$ cat src/rtl/seg_display_scheduler_if.sv
// Display-sharing bus: two requesters' level requests and values in, the grant and board pin drive out.
// Latency: n/a (wires only).
// Backpressure: none; req is a level request and gnt is its acknowledgement.
interface seg_display_scheduler_if;
    logic [1:0] req;
    logic [3:0] data_a;
    logic [3:0] data_b;
    logic [1:0] gnt;
    logic       busy;
    logic [6:0] seg;
    logic [3:0] an;
    logic       dp;

    modport master (
        output req, data_a, data_b,
        input  gnt, busy, seg, an, dp
    );

    modport slave (
        input  req, data_a, data_b,
        output gnt, busy, seg, an, dp
    );
endinterface

$ cat src/rtl/seg_display_scheduler.sv
// Shares the 4-digit 7-seg display between requesters A/B: round-robin arbiter with min hold, anode scan, encode.
// Latency: req->gnt 1 cycle; all outputs registered; seg is encoded for the anode that goes live on the same edge.
// Backpressure: level req/gnt only; one dead cycle on every A<->B switch. SCHED_FIXED_PRIO_EN selects fixed A priority.
module seg_display_scheduler #(
    parameter int REFRESH_CNT = 65000,
    parameter int HOLD_FRAMES = 256
) (
    input  logic                   clk,
    input  logic                   rst_n,
    seg_display_scheduler_if.slave bus
);

    localparam int RW = (REFRESH_CNT > 1) ? $clog2(REFRESH_CNT) : 1;
    localparam int HW = $clog2(HOLD_FRAMES + 1);

    localparam logic [6:0] SEG_BLANK = 7'b1111111;
    localparam logic [6:0] SEG_MINUS = 7'b0111111;
    localparam logic [6:0] SEG_OWN_A = 7'b0001000;
    localparam logic [6:0] SEG_OWN_B = 7'b0000011;

    typedef enum logic [1:0] {
        S_IDLE   = 2'd0,
        S_GRANT  = 2'd1,
        S_SWITCH = 2'd2
    } state_t;

    function automatic logic [6:0] f_digit(input logic [4:0] mag);
        logic [6:0] pat;
        case (mag)
            5'd0:    pat = 7'b1000000;
            5'd1:    pat = 7'b1111001;
            5'd2:    pat = 7'b0100100;
            5'd3:    pat = 7'b0110000;
            5'd4:    pat = 7'b0011001;
            5'd5:    pat = 7'b0010010;
            5'd6:    pat = 7'b0000010;
            5'd7:    pat = 7'b1111000;
            5'd8:    pat = 7'b0000000;
            default: pat = SEG_BLANK;
        endcase
        return pat;
    endfunction

    state_t        r_state;
    logic          r_owner;
    logic [HW-1:0] r_hold;
    logic [RW-1:0] r_refresh;
    logic [3:0]    r_an;
    logic [6:0]    r_seg;
    logic [1:0]    r_gnt;
    logic          r_busy;
`ifndef SCHED_FIXED_PRIO_EN
    logic          r_ptr;
    logic          w_ptr_nxt;
`endif

    state_t        w_state_nxt;
    logic          w_owner_nxt;
    logic [HW-1:0] w_hold_nxt;
    logic          w_roll;
    logic          w_frame;
    logic [3:0]    w_an_nxt;
    logic          w_own_req;
    logic          w_other_req;
    logic          w_preempt;
    logic [1:0]    w_gnt_nxt;
    logic [3:0]    w_val;
    logic [4:0]    w_sext;
    logic [4:0]    w_mag;
    logic [6:0]    w_seg_nxt;

    // Scan timing: a frame boundary is the rollover that leaves the last digit.
    assign w_roll   = (r_refresh == RW'(REFRESH_CNT - 1));
    assign w_frame  = w_roll && (r_an == 4'b0111);
    assign w_an_nxt = w_roll ? {r_an[2:0], r_an[3]} : r_an;

    assign w_own_req   = bus.req[r_owner];
    assign w_other_req = bus.req[~r_owner];
`ifdef SCHED_FIXED_PRIO_EN
    assign w_preempt   = w_other_req && r_owner;
`else
    assign w_preempt   = w_other_req;
`endif

    always_comb begin
        w_state_nxt = r_state;
        w_owner_nxt = r_owner;
        w_hold_nxt  = r_hold;
`ifndef SCHED_FIXED_PRIO_EN
        w_ptr_nxt   = r_ptr;
`endif
        case (r_state)
            S_IDLE: begin
                if (|bus.req) begin
                    w_state_nxt = S_GRANT;
                    w_hold_nxt  = '0;
                    if (bus.req == 2'b11) begin
`ifdef SCHED_FIXED_PRIO_EN
                        w_owner_nxt = 1'b0;
`else
                        w_owner_nxt = r_ptr;
`endif
                    end else begin
                        w_owner_nxt = bus.req[1];
                    end
                end
            end
            S_GRANT: begin
                if (!w_own_req) begin
                    w_state_nxt = S_IDLE;
                    w_hold_nxt  = '0;
`ifndef SCHED_FIXED_PRIO_EN
                    w_ptr_nxt   = ~r_owner;
`endif
                end else if (r_hold == HW'(HOLD_FRAMES)) begin
                    w_hold_nxt = '0;
                    if (w_preempt) begin
                        w_state_nxt = S_SWITCH;
`ifndef SCHED_FIXED_PRIO_EN
                        w_ptr_nxt   = ~r_owner;
`endif
                    end
                end else if (w_frame) begin
                    w_hold_nxt = r_hold + HW'(1);
                end
            end
            S_SWITCH: begin
                w_state_nxt = S_GRANT;
                w_owner_nxt = ~r_owner;
                w_hold_nxt  = '0;
            end
            default: begin
                w_state_nxt = S_IDLE;
                w_hold_nxt  = '0;
            end
        endcase
    end

    assign w_gnt_nxt = (w_state_nxt == S_GRANT) ? (w_owner_nxt ? 2'b10 : 2'b01) : 2'b00;
    assign w_val     = w_owner_nxt ? bus.data_b : bus.data_a;
    assign w_sext    = {w_val[3], w_val};
    assign w_mag     = w_val[3] ? (~w_sext + 5'd1) : w_sext;

    // Encode against the next grant and next anode so seg, an and gnt change together.
    always_comb begin
        w_seg_nxt = SEG_BLANK;
        if (w_gnt_nxt != 2'b00) begin
            case (w_an_nxt)
                4'b1110: w_seg_nxt = f_digit(w_mag);
                4'b1101: w_seg_nxt = w_val[3] ? SEG_MINUS : SEG_BLANK;
                4'b0111: w_seg_nxt = w_owner_nxt ? SEG_OWN_B : SEG_OWN_A;
                default: w_seg_nxt = SEG_BLANK;
            endcase
        end
    end

    always_ff @(posedge clk or negedge rst_n) begin
        if (!rst_n) begin
            r_state   <= S_IDLE;
            r_owner   <= 1'b0;
            r_hold    <= '0;
            r_refresh <= '0;
            r_an      <= 4'b1110;
            r_seg     <= SEG_BLANK;
            r_gnt     <= 2'b00;
            r_busy    <= 1'b0;
`ifndef SCHED_FIXED_PRIO_EN
            r_ptr     <= 1'b0;
`endif
        end else begin
            r_state   <= w_state_nxt;
            r_owner   <= w_owner_nxt;
            r_hold    <= w_hold_nxt;
            r_refresh <= w_roll ? '0 : r_refresh + RW'(1);
            r_an      <= w_an_nxt;
            r_seg     <= w_seg_nxt;
            r_gnt     <= w_gnt_nxt;
            r_busy    <= |w_gnt_nxt;
`ifndef SCHED_FIXED_PRIO_EN
            r_ptr     <= w_ptr_nxt;
`endif
        end
    end

    assign bus.gnt  = r_gnt;
    assign bus.busy = r_busy;
    assign bus.seg  = r_seg;
    assign bus.an   = r_an;
    assign bus.dp   = 1'b1;

endmodule

$ cat src/flat_wrapper.sv
// flat-port wrapper written by rule: the top's interface ports become plain ports
module seg_display_scheduler_flat 
#(
    parameter int REFRESH_CNT = 65000,
    parameter int HOLD_FRAMES = 256
)
  (clk, rst_n, bus_req, bus_data_a, bus_data_b, bus_gnt, bus_busy, bus_seg, bus_an, bus_dp);
  seg_display_scheduler_if bus_i ();
  input  logic clk;
  input  logic rst_n;
  input wire logic [$bits(bus_i.req)-1:0] bus_req;
  input wire logic [$bits(bus_i.data_a)-1:0] bus_data_a;
  input wire logic [$bits(bus_i.data_b)-1:0] bus_data_b;
  output wire logic [$bits(bus_i.gnt)-1:0] bus_gnt;
  output wire logic [$bits(bus_i.busy)-1:0] bus_busy;
  output wire logic [$bits(bus_i.seg)-1:0] bus_seg;
  output wire logic [$bits(bus_i.an)-1:0] bus_an;
  output wire logic [$bits(bus_i.dp)-1:0] bus_dp;
  assign bus_i.req = bus_req;
  assign bus_i.data_a = bus_data_a;
  assign bus_i.data_b = bus_data_b;
  assign bus_gnt = bus_i.gnt;
  assign bus_busy = bus_i.busy;
  assign bus_seg = bus_i.seg;
  assign bus_an = bus_i.an;
  assign bus_dp = bus_i.dp;
  seg_display_scheduler #(.REFRESH_CNT(REFRESH_CNT), .HOLD_FRAMES(HOLD_FRAMES)) u_core (.clk(clk), .rst_n(rst_n), .bus(bus_i));
endmodule
$ cat config.mk
export PLATFORM = ihp-sg13g2
export DESIGN_NAME = seg_display_scheduler_flat
export DESIGN_NICKNAME = d
export VERILOG_FILES = /design/src/rtl/seg_display_scheduler_if.sv /design/src/rtl/seg_display_scheduler.sv /design/src/flat_wrapper.sv
export SDC_FILE = /design/constraint.sdc
export NUM_CORES = 1
export LEC_CHECK = 0
export ABC_AREA = 0
export BUFFER_PORTS_ARGS = -buffer_cell sg13g2_buf_2
export CAP_MARGIN = 10
export CORE_MARGIN = 35
export CORE_UTILIZATION = 40
export CTS_CLUSTER_DIAMETER = 50
export DETAILED_ROUTE_END_ITERATION = 8
export SYNTH_ARGS = -nofsm -noshare
export SYNTH_HDL_FRONTEND = slang
export SYNTH_SLANG_ARGS = --single-unit
$ cat constraint.sdc
create_clock -name clk -period 1.9 [get_ports clk]
set_input_delay 0.095 -clock clk [delete_from_list [all_inputs] [get_ports clk]]
set_output_delay 0.095 -clock clk [all_outputs]
set_load 0.01 [all_outputs]
==> run_results.csv, run 1 <==
group,metric,value,unit
floorplan,die_w,176,um
timing,tns,0,ns
timing,hold_slack,0.0627,ns
power,irDropWorstVdd,3740,uV
drt,ant_nets,0,
setup_path,worstSetupStartpoint,"u_core.r_refresh[6]$_DFF_PN0_",
floorplan,tap_cells,0,
floorplan,initial_core_util,0.416,
clock_tree,cts_buffers,9,
setup_path,cpPeakStageDelay,0.28,ns
timing,worst_slew_pin_slew,0.290,ns
power,power.total,2240,uW
setup_path,crit_type,"reg2reg",
clock_tree,postCtsSetupRepairBufs,0,
yosys,yosysTopAreaCellShare,0.456,
drt,first_iter_violations,79,
layout,fin_area,4950,sq um
yosys,syn_area,4510,sq um
timing,hold_violations,0,
timing,finalSetupViolCount,0,
timing,drv_fanout,0,
timing,finClkSkew,0.00596,ns
global_route,grt_max_degree,9,
power,power.density,452,nW/um^2
setup_path,crit_arrival,1.64,ns
floorplan,coreArea,10800,sq um
hold_path,hp-class,"in2async",
drt,dr_total_vias,2144,
yosys,yosys_most_used_dff,"dfrbpq_1",
clock_tree,h-tree-depth,3,
yosys,synthSimpleGateAreaFrac,0.291,
timing,grt_setup_unrepaired,"false",
power,combinationalPowerShare,0.218,
power,power_switching_share,0.234,
setup_path,slowest_stage,"or4_1",
setup_path,ff2ff_path_depth,6,
drt,drc,0,
power,p_int,1710,uW
layout,multiInputGateArea,2230,sq um
global_route,grt.total_usage,0.0361,
setup_path,crit_family,"simple AND/OR/NAND/NOR gates",
drt,first_pass_iters,4,
yosys,synthCells,302,
layout,drive_gt1_frac,0.103,
floorplan,rows,27,
global_route,antenna_found_initial,0,
yosys,synth-compound-area-share,0.112,
floorplan,die_area,31000,sq um
yosys,yosysWarnings,1,
timing,fin_crit,1.55,ns
drt,totalWireLength,8260,um
setup_path,rr_endpoint,"u_core.bus.seg[0]$_DFF_PN1_",
setup_path,crit_path_end,"u_core.bus.seg[0]$_DFF_PN1_",
placement,gp_congestion,0.494,
floorplan,die_y,176,um
layout,nFillCells,681,
timing,post-route-period-util,0.813,
yosys,synth_comb_area_leader,"simple AND/OR/NAND/NOR gates",
setup_path,worstPathRequired,1.99,ns
timing,maxSlewHeadroom,0.884,
yosys,synth_area_leader_cell,"dfrbpq_1",
setup_path,startpoint_type,"flop",
global_route,grt-ovfl-total,0,
clock_tree,cts_tree,"done",
floorplan,io_pins,27,
global_route,grt_pass1_wl,13100,um
yosys,synth_top_cells_by_area,"dfrbpq_1, nor2_1, o21ai_1",
yosys,muxShareOfSynthArea,0.0362,
flow_run,cap_viol_max_count,0,
outcome,status,"finished, final reports clean",
global_route,first_global_vias,2255,
power,p_leak,0.382,uW
clock_tree,clockBufferDepth,2,
setup_path,r2r_start,"u_core.r_refresh[6]$_DFF_PN0_",
yosys,synth_cell_types,29,
setup_path,r2r_slack,0.35,ns
clock_tree,clk_pin_slew,0.05,ns
setup_path,worstSetupEndpointType,"flop",
setup_path,crit_chain,"nand4_1 -> or4_1 -> nor3_2 -> mux2_1 -> and3_1 -> a221oi_1",
power,clock_power_share,0.174,
power,power_frac_seq,0.608,
placement,placed_area,4790,sq um
setup_path,critical_path_buf_inv_count,0,
yosys,ys_seq_area_frac,0.456,
setup_path,critPathMaxFanout,8,
layout,final-seq-area,2060,sq um
setup_path,worst-path-stages,6,
placement,portBuffers,25,
yosys,syn_avg_cell_area,14.9,sq um
yosys,synth_nets,314,
drt,detail_route.wl_per_cell,23.6,um
yosys,ys_seq_elements,42,
placement,hpwl,6390,um
power,p_switching,523,uW
yosys,synth_xor_xnor_area_share,0.0547,
clock_tree,cts_resized,0,
layout,final_net_count,358,
clock_tree,root_buffer,"buf_4",
clock_tree,clk_latency,0.23,ns
clock_tree,hold_buffers,0,
drt,via_per_inst,6.13,
layout,antenna_cells,0,
timing,slew_viol_final,0,
layout,areaGrowthSynthToFinish,9.82,%
timing,max_freq,0.647,GHz
clock_tree,numClockSinks,42,
Yosys cell counts, types with 2 or more instances:
cell       n
nor2_1    43
dfrbpq_1  42
o21ai_1   33
inv_1     25
nand2_1   21
nand3_1   20
a21oi_1   12
and2_1    11
nand4_1   11
mux2_1     9
xor2_1     9
nor3_1     8
xnor2_1    8
buf_1      7
nand2b_1   7
a221oi_1   6
and4_1     5
nor4_1     4
or2_1      4
buf_2      3
nand3b_1   3
and3_1     2
nor2b_1    2
or3_1      2
routing by layer:
metal   wire length [um]  up-vias  GRT usage
Metal5                 0        -          0
Metal4                11        0          0
Metal3              4000        6     0.0664
Metal2              4250      974     0.0789
Metal1                 -     1164          -
worst min path at each step:
stage | start | to | slack [ns] | depth (start not counted)
after floorplan | bus_req[1] | u_core.r_state[1]$_DFF_PN0_ | 0.18 | 2
after global placement | u_core.r_refresh[0]$_DFF_PN0_ | u_core.r_refresh[0]$_DFF_PN0_ | 0.27 | 1
after detailed placement | u_core.r_refresh[0]$_DFF_PN0_ | u_core.r_refresh[0]$_DFF_PN0_ | 0.28 | 1
after CTS | bus_req[1] | u_core.r_state[1]$_DFF_PN0_ | 0.05 | 3
after global routing | rst_n | u_core.r_hold[7]$_DFFE_PN0P_ | 0.04 | 1
final | rst_n | u_core.r_hold[7]$_DFFE_PN0P_ | 0.06 | 1
flip-flops by register name, indices dropped and copies added (netlist names):
register / count
u_core.r_refresh: 16
u_core.bus.an: 4
u_core.r_owner: 1
u_core.r_state: 2
u_core.r_hold: 9
u_core.bus.seg: 7
u_core.r_ptr: 1
u_core.bus.gnt: 2
stage by stage:
| stage | util | setup WS [ns] | instances |
|---|---|---|---|
| 2_1_floorplan | - | 0.488 | 302 |
| 3_3_place_gp | 0.442 | 0.422 | 335 |
| 3_5_place_dp | 0.442 | 0.356 | 335 |
| 4_1_cts | 0.457 | 0.340 | 350 |
| 5_1_grt | 0.457 | 0.243 | 350 |
| 6_report | 0.457 | 0.355 | 350 |
kinds of logic after synthesis:
| group | after synthesis |
|---|---|
| AND/OR/NAND/NOR | 146 |
| AO/OA/AOI/OAI | 52 |
| flip-flops | 42 |
| buffers and inverters | 35 |
| XOR/XNOR | 17 |
| multiplexers | 9 |
| other | 1 |
power groups by stage:
| stage | logic [uW] | registers, uW | clock network, uW |
|---|---|---|---|
| final | 487 | 1360 | 389 |
| after detailed placement | 494 | 1380 | 0 |
| after CTS | 498 | 1360 | 398 |
| after global routing | 551 | 1370 | 436 |
| after floorplan | 312 | 1370 | 0 |
| after global placement | 490 | 1380 | 0 |
layout make-up:
type,count,share of cell area
tie cells,1,0.00147
clock inverters,6,0.00660
multi-input cells,224,0.450
repair buffers,43,0.0722
clock buffers,9,0.0264
flip-flops and latches,42,0.416
inverters,25,0.0275
placed cells by master (no fill, tap or decap):
master	Yosys	final
nor4_2	1	1
buf_1	7	18
nand4_1	11	11
and3_1	2	2
a22oi_1	1	1
a221oi_1	6	6
and4_1	5	5
buf_4	0	9
mux2_1	9	9
inv_1	25	31
or2_1	4	4
nor3_2	1	1
tiehi	1	1
a21oi_1	12	12
nand2b_1	7	7
dfrbpq_1	42	42
nand3b_1	3	3
nor2b_1	2	2
and2_1	11	11
xnor2_1	8	8
o21ai_1	33	33
nor2_1	43	43
xor2_1	9	9
or3_1	2	2
nand3_1	20	20
nor3_1	8	8
or4_1	1	1
buf_2	3	25
nor4_1	4	4
nand2_1	21	21
No activity file was read; power rests on OpenSTA's default activity.
==> run 2, diff against run 1 <==
clock period = 1.5 ns   (was 1.9 ns; I/O delays follow)
==> run 2 against run 1 <==
  * Critical path depth unchanged
  * Design area increased by 0.95%
  * Fmax increased by 11%
  * Flip-flop and latch count unchanged
  * Clock power increased by 25%
  * Cell count increased by 1.4%
  * Wire length decreased by 0.28%
  * Sequential power increased by 26%
  * First-iteration DRC count increased by 41%
  * Worst setup slack got worse by 0.25 ns
  * Largest power group unchanged
==> run_results.csv, run 2 (synthesis gave the netlist of run 1 again) <==
group,metric,value,unit
floorplan,die_area,31000,sq um
timing,setup_ws,0.101,ns
clock_tree,numClockSinks,42,
floorplan,die_y,176,um
hold_path,min_to,"u_core.r_state[1]$_DFF_PN0_",
setup_path,crit_chain,"nand4_1 -> or4_1 -> nor3_2 -> mux2_1 -> and3_1 -> a221oi_1",
flow_run,cap_viol_max_count,0,
floorplan,coreArea,10800,sq um
hold_path,hp-class,"in2reg",
layout,areaGrowthSynthToFinish,10.9,%
placement,gp_congestion,0.499,
setup_path,worstPathRequired,1.59,ns
setup_path,r2r_start,"u_core.r_refresh[8]$_DFF_PN0_",
clock_tree,clk_pin_slew,0.04,ns
clock_tree,cts_buffers,9,
floorplan,rows,27,
power,p_leak,0.382,uW
timing,finalSetupViolCount,0,
layout,top_register,"u_core.r_refresh",
layout,final_net_count,363,
drt,ant_nets,0,
setup_path,crit_arrival,1.48,ns
outcome,status,"finished, final reports clean",
timing,finClkSkew,0.00459,ns
global_route,grt-ovfl-total,0,
drt,dr_total_vias,2197,
timing,drv_fanout,0,
layout,nFillCells,667,
power,irDropWorstVdd,7000,uV
layout,multiInputGateArea,2240,sq um
drt,drt-metal2-wl,4390,um
drt,first_pass_iters,4,
timing,max_freq,0.715,GHz
clock_tree,clk_latency,0.23,ns
placement,portBuffers,25,
global_route,antenna_found_initial,0,
drt,wl_metal3,3780,um
setup_path,r2r_slack,0.10,ns
timing,grt_setup_unrepaired,"false",
layout,largest_reg_flops,16,
clock_tree,clockBufferDepth,2,
drt,wl_metal4,72,um
setup_path,slowest_stage,"or4_1",
layout,layout_commonest_cell,"nor2_1",
timing,slew_viol_final,0,
setup_path,cpPeakStageDelay,0.27,ns
power,power.density,567,nW/um^2
floorplan,die_w,176,um
hold_path,hold_start,"bus_req[1]",
timing,tns,0,ns
drt,drc,0,
timing,fin_crit,1.40,ns
hold_path,min_path_cells,3,
global_route,grt.total_usage,0.0369,
clock_tree,root_buffer,"buf_4",
setup_path,rr_endpoint,"u_core.bus.seg[0]$_DFF_PN1_",
placement,placed_cells,340,
setup_path,critPathMaxFanout,4,
drt,first_iter_violations,111,
timing,maxSlewHeadroom,0.901,
setup_path,worstSetupEndpointType,"flop",
clock_tree,postCtsSetupRepairBufs,0,
layout,final_cells,355,
layout,final-seq-area,2060,sq um
clock_tree,cts_tree,"done",
global_route,first_global_vias,2273,
floorplan,io_pins,27,
layout,utilization,0.462,
power,power.total,2830,uW
timing,worst_slew_pin_slew,0.249,ns
timing,post-route-period-util,0.932,
layout,antenna_cells,0,
drt,detail_route.wl_per_cell,23.2,um
placement,hpwl,6520,um
setup_path,ff2ff_path_depth,6,
layout,final_cell_mix,"nor2_1, dfrbpq_1, o21ai_1",
clock_tree,h-tree-depth,3,
timing,hold_violations,0,
setup_path,startpoint_type,"flop",
placement,pre_cts_slack,0.0612,ns
floorplan,initial_core_util,0.416,
drt,via_per_inst,6.19,
setup_path,crit_type,"reg2reg",
drt,totalWireLength,8240,um
global_route,grt_pass1_wl,13600,um
layout,drive_gt1_frac,0.110,
global_route,grt_max_degree,9,
floorplan,tap_cells,0,
## run 2: metrics by stage
stage | hold WS (ns) | cell area, sq um
floorplan | 0.160 | 4510
global placement | 0.275 | 4820
detailed placement | 0.278 | 4820
CTS | 0.0342 | 4990
global route | 0.0389 | 5000
finish | 0.0498 | 5000
## run 2: final cells by class
class	instances	area share
clock buffer	9	0.0261
multi-input combinational	224	0.448
tie	1	0.00145
clock inverter	6	0.00653
inverter	25	0.0272
sequential	42	0.412
timing repair buffer	48	0.0795
## run 2: worst max-delay path: cells and delay by family (launching register included)
kind | cells | cell delay (ns)
compound gates | 1 | 0.15
mux | 1 | 0.19
flops | 1 | 0.21
simple gates | 4 | 0.70
## run 2: power by group
group / switching [uW] / internal, uW
clock network: 254 / 232
logic: 361 / 263
registers: 37.1 / 1690
total: 652 / 2180
## run 2: worst max path at each step
stage,startpoint,end,slack (ns)
6_report,u_core.r_refresh[8]$_DFF_PN0_,u_core.bus.seg[0]$_DFF_PN1_,0.10
5_1_grt,u_core.r_refresh[8]$_DFF_PN0_,u_core.bus.an[3]$_DFF_PN1_,0.008
4_1_cts,u_core.r_refresh[7]$_DFF_PN0_,u_core.bus.an[3]$_DFF_PN1_,0.04
3_5_place_dp,u_core.r_refresh[7]$_DFF_PN0_,u_core.bus.an[3]$_DFF_PN1_,0.06
3_3_place_gp,u_core.r_refresh[8]$_DFF_PN0_,u_core.bus.an[3]$_DFF_PN1_,0.07
2_1_floorplan,u_core.r_refresh[6]$_DFF_PN0_,u_core.bus.seg[0]$_DFF_PN1_,0.09
## run 2: metal layers
| layer | track usage | vias to the layer above | share of wire |
|---|---|---|---|
| Metal5 | 0 | - | 0 |
| Metal2 | 0.0890 | 1001 | 0.53 |
| Metal4 | 0 | 0 | 0.0087 |
| Metal3 | 0.0612 | 22 | 0.46 |
| Metal1 | - | 1174 | - |
## run 2: what timing repair did
item | in CTS | in global routing
gates resized for setup | 0 | 3
endpoints found under the setup margin | 0 | 11
hold buffers | 0 | 0
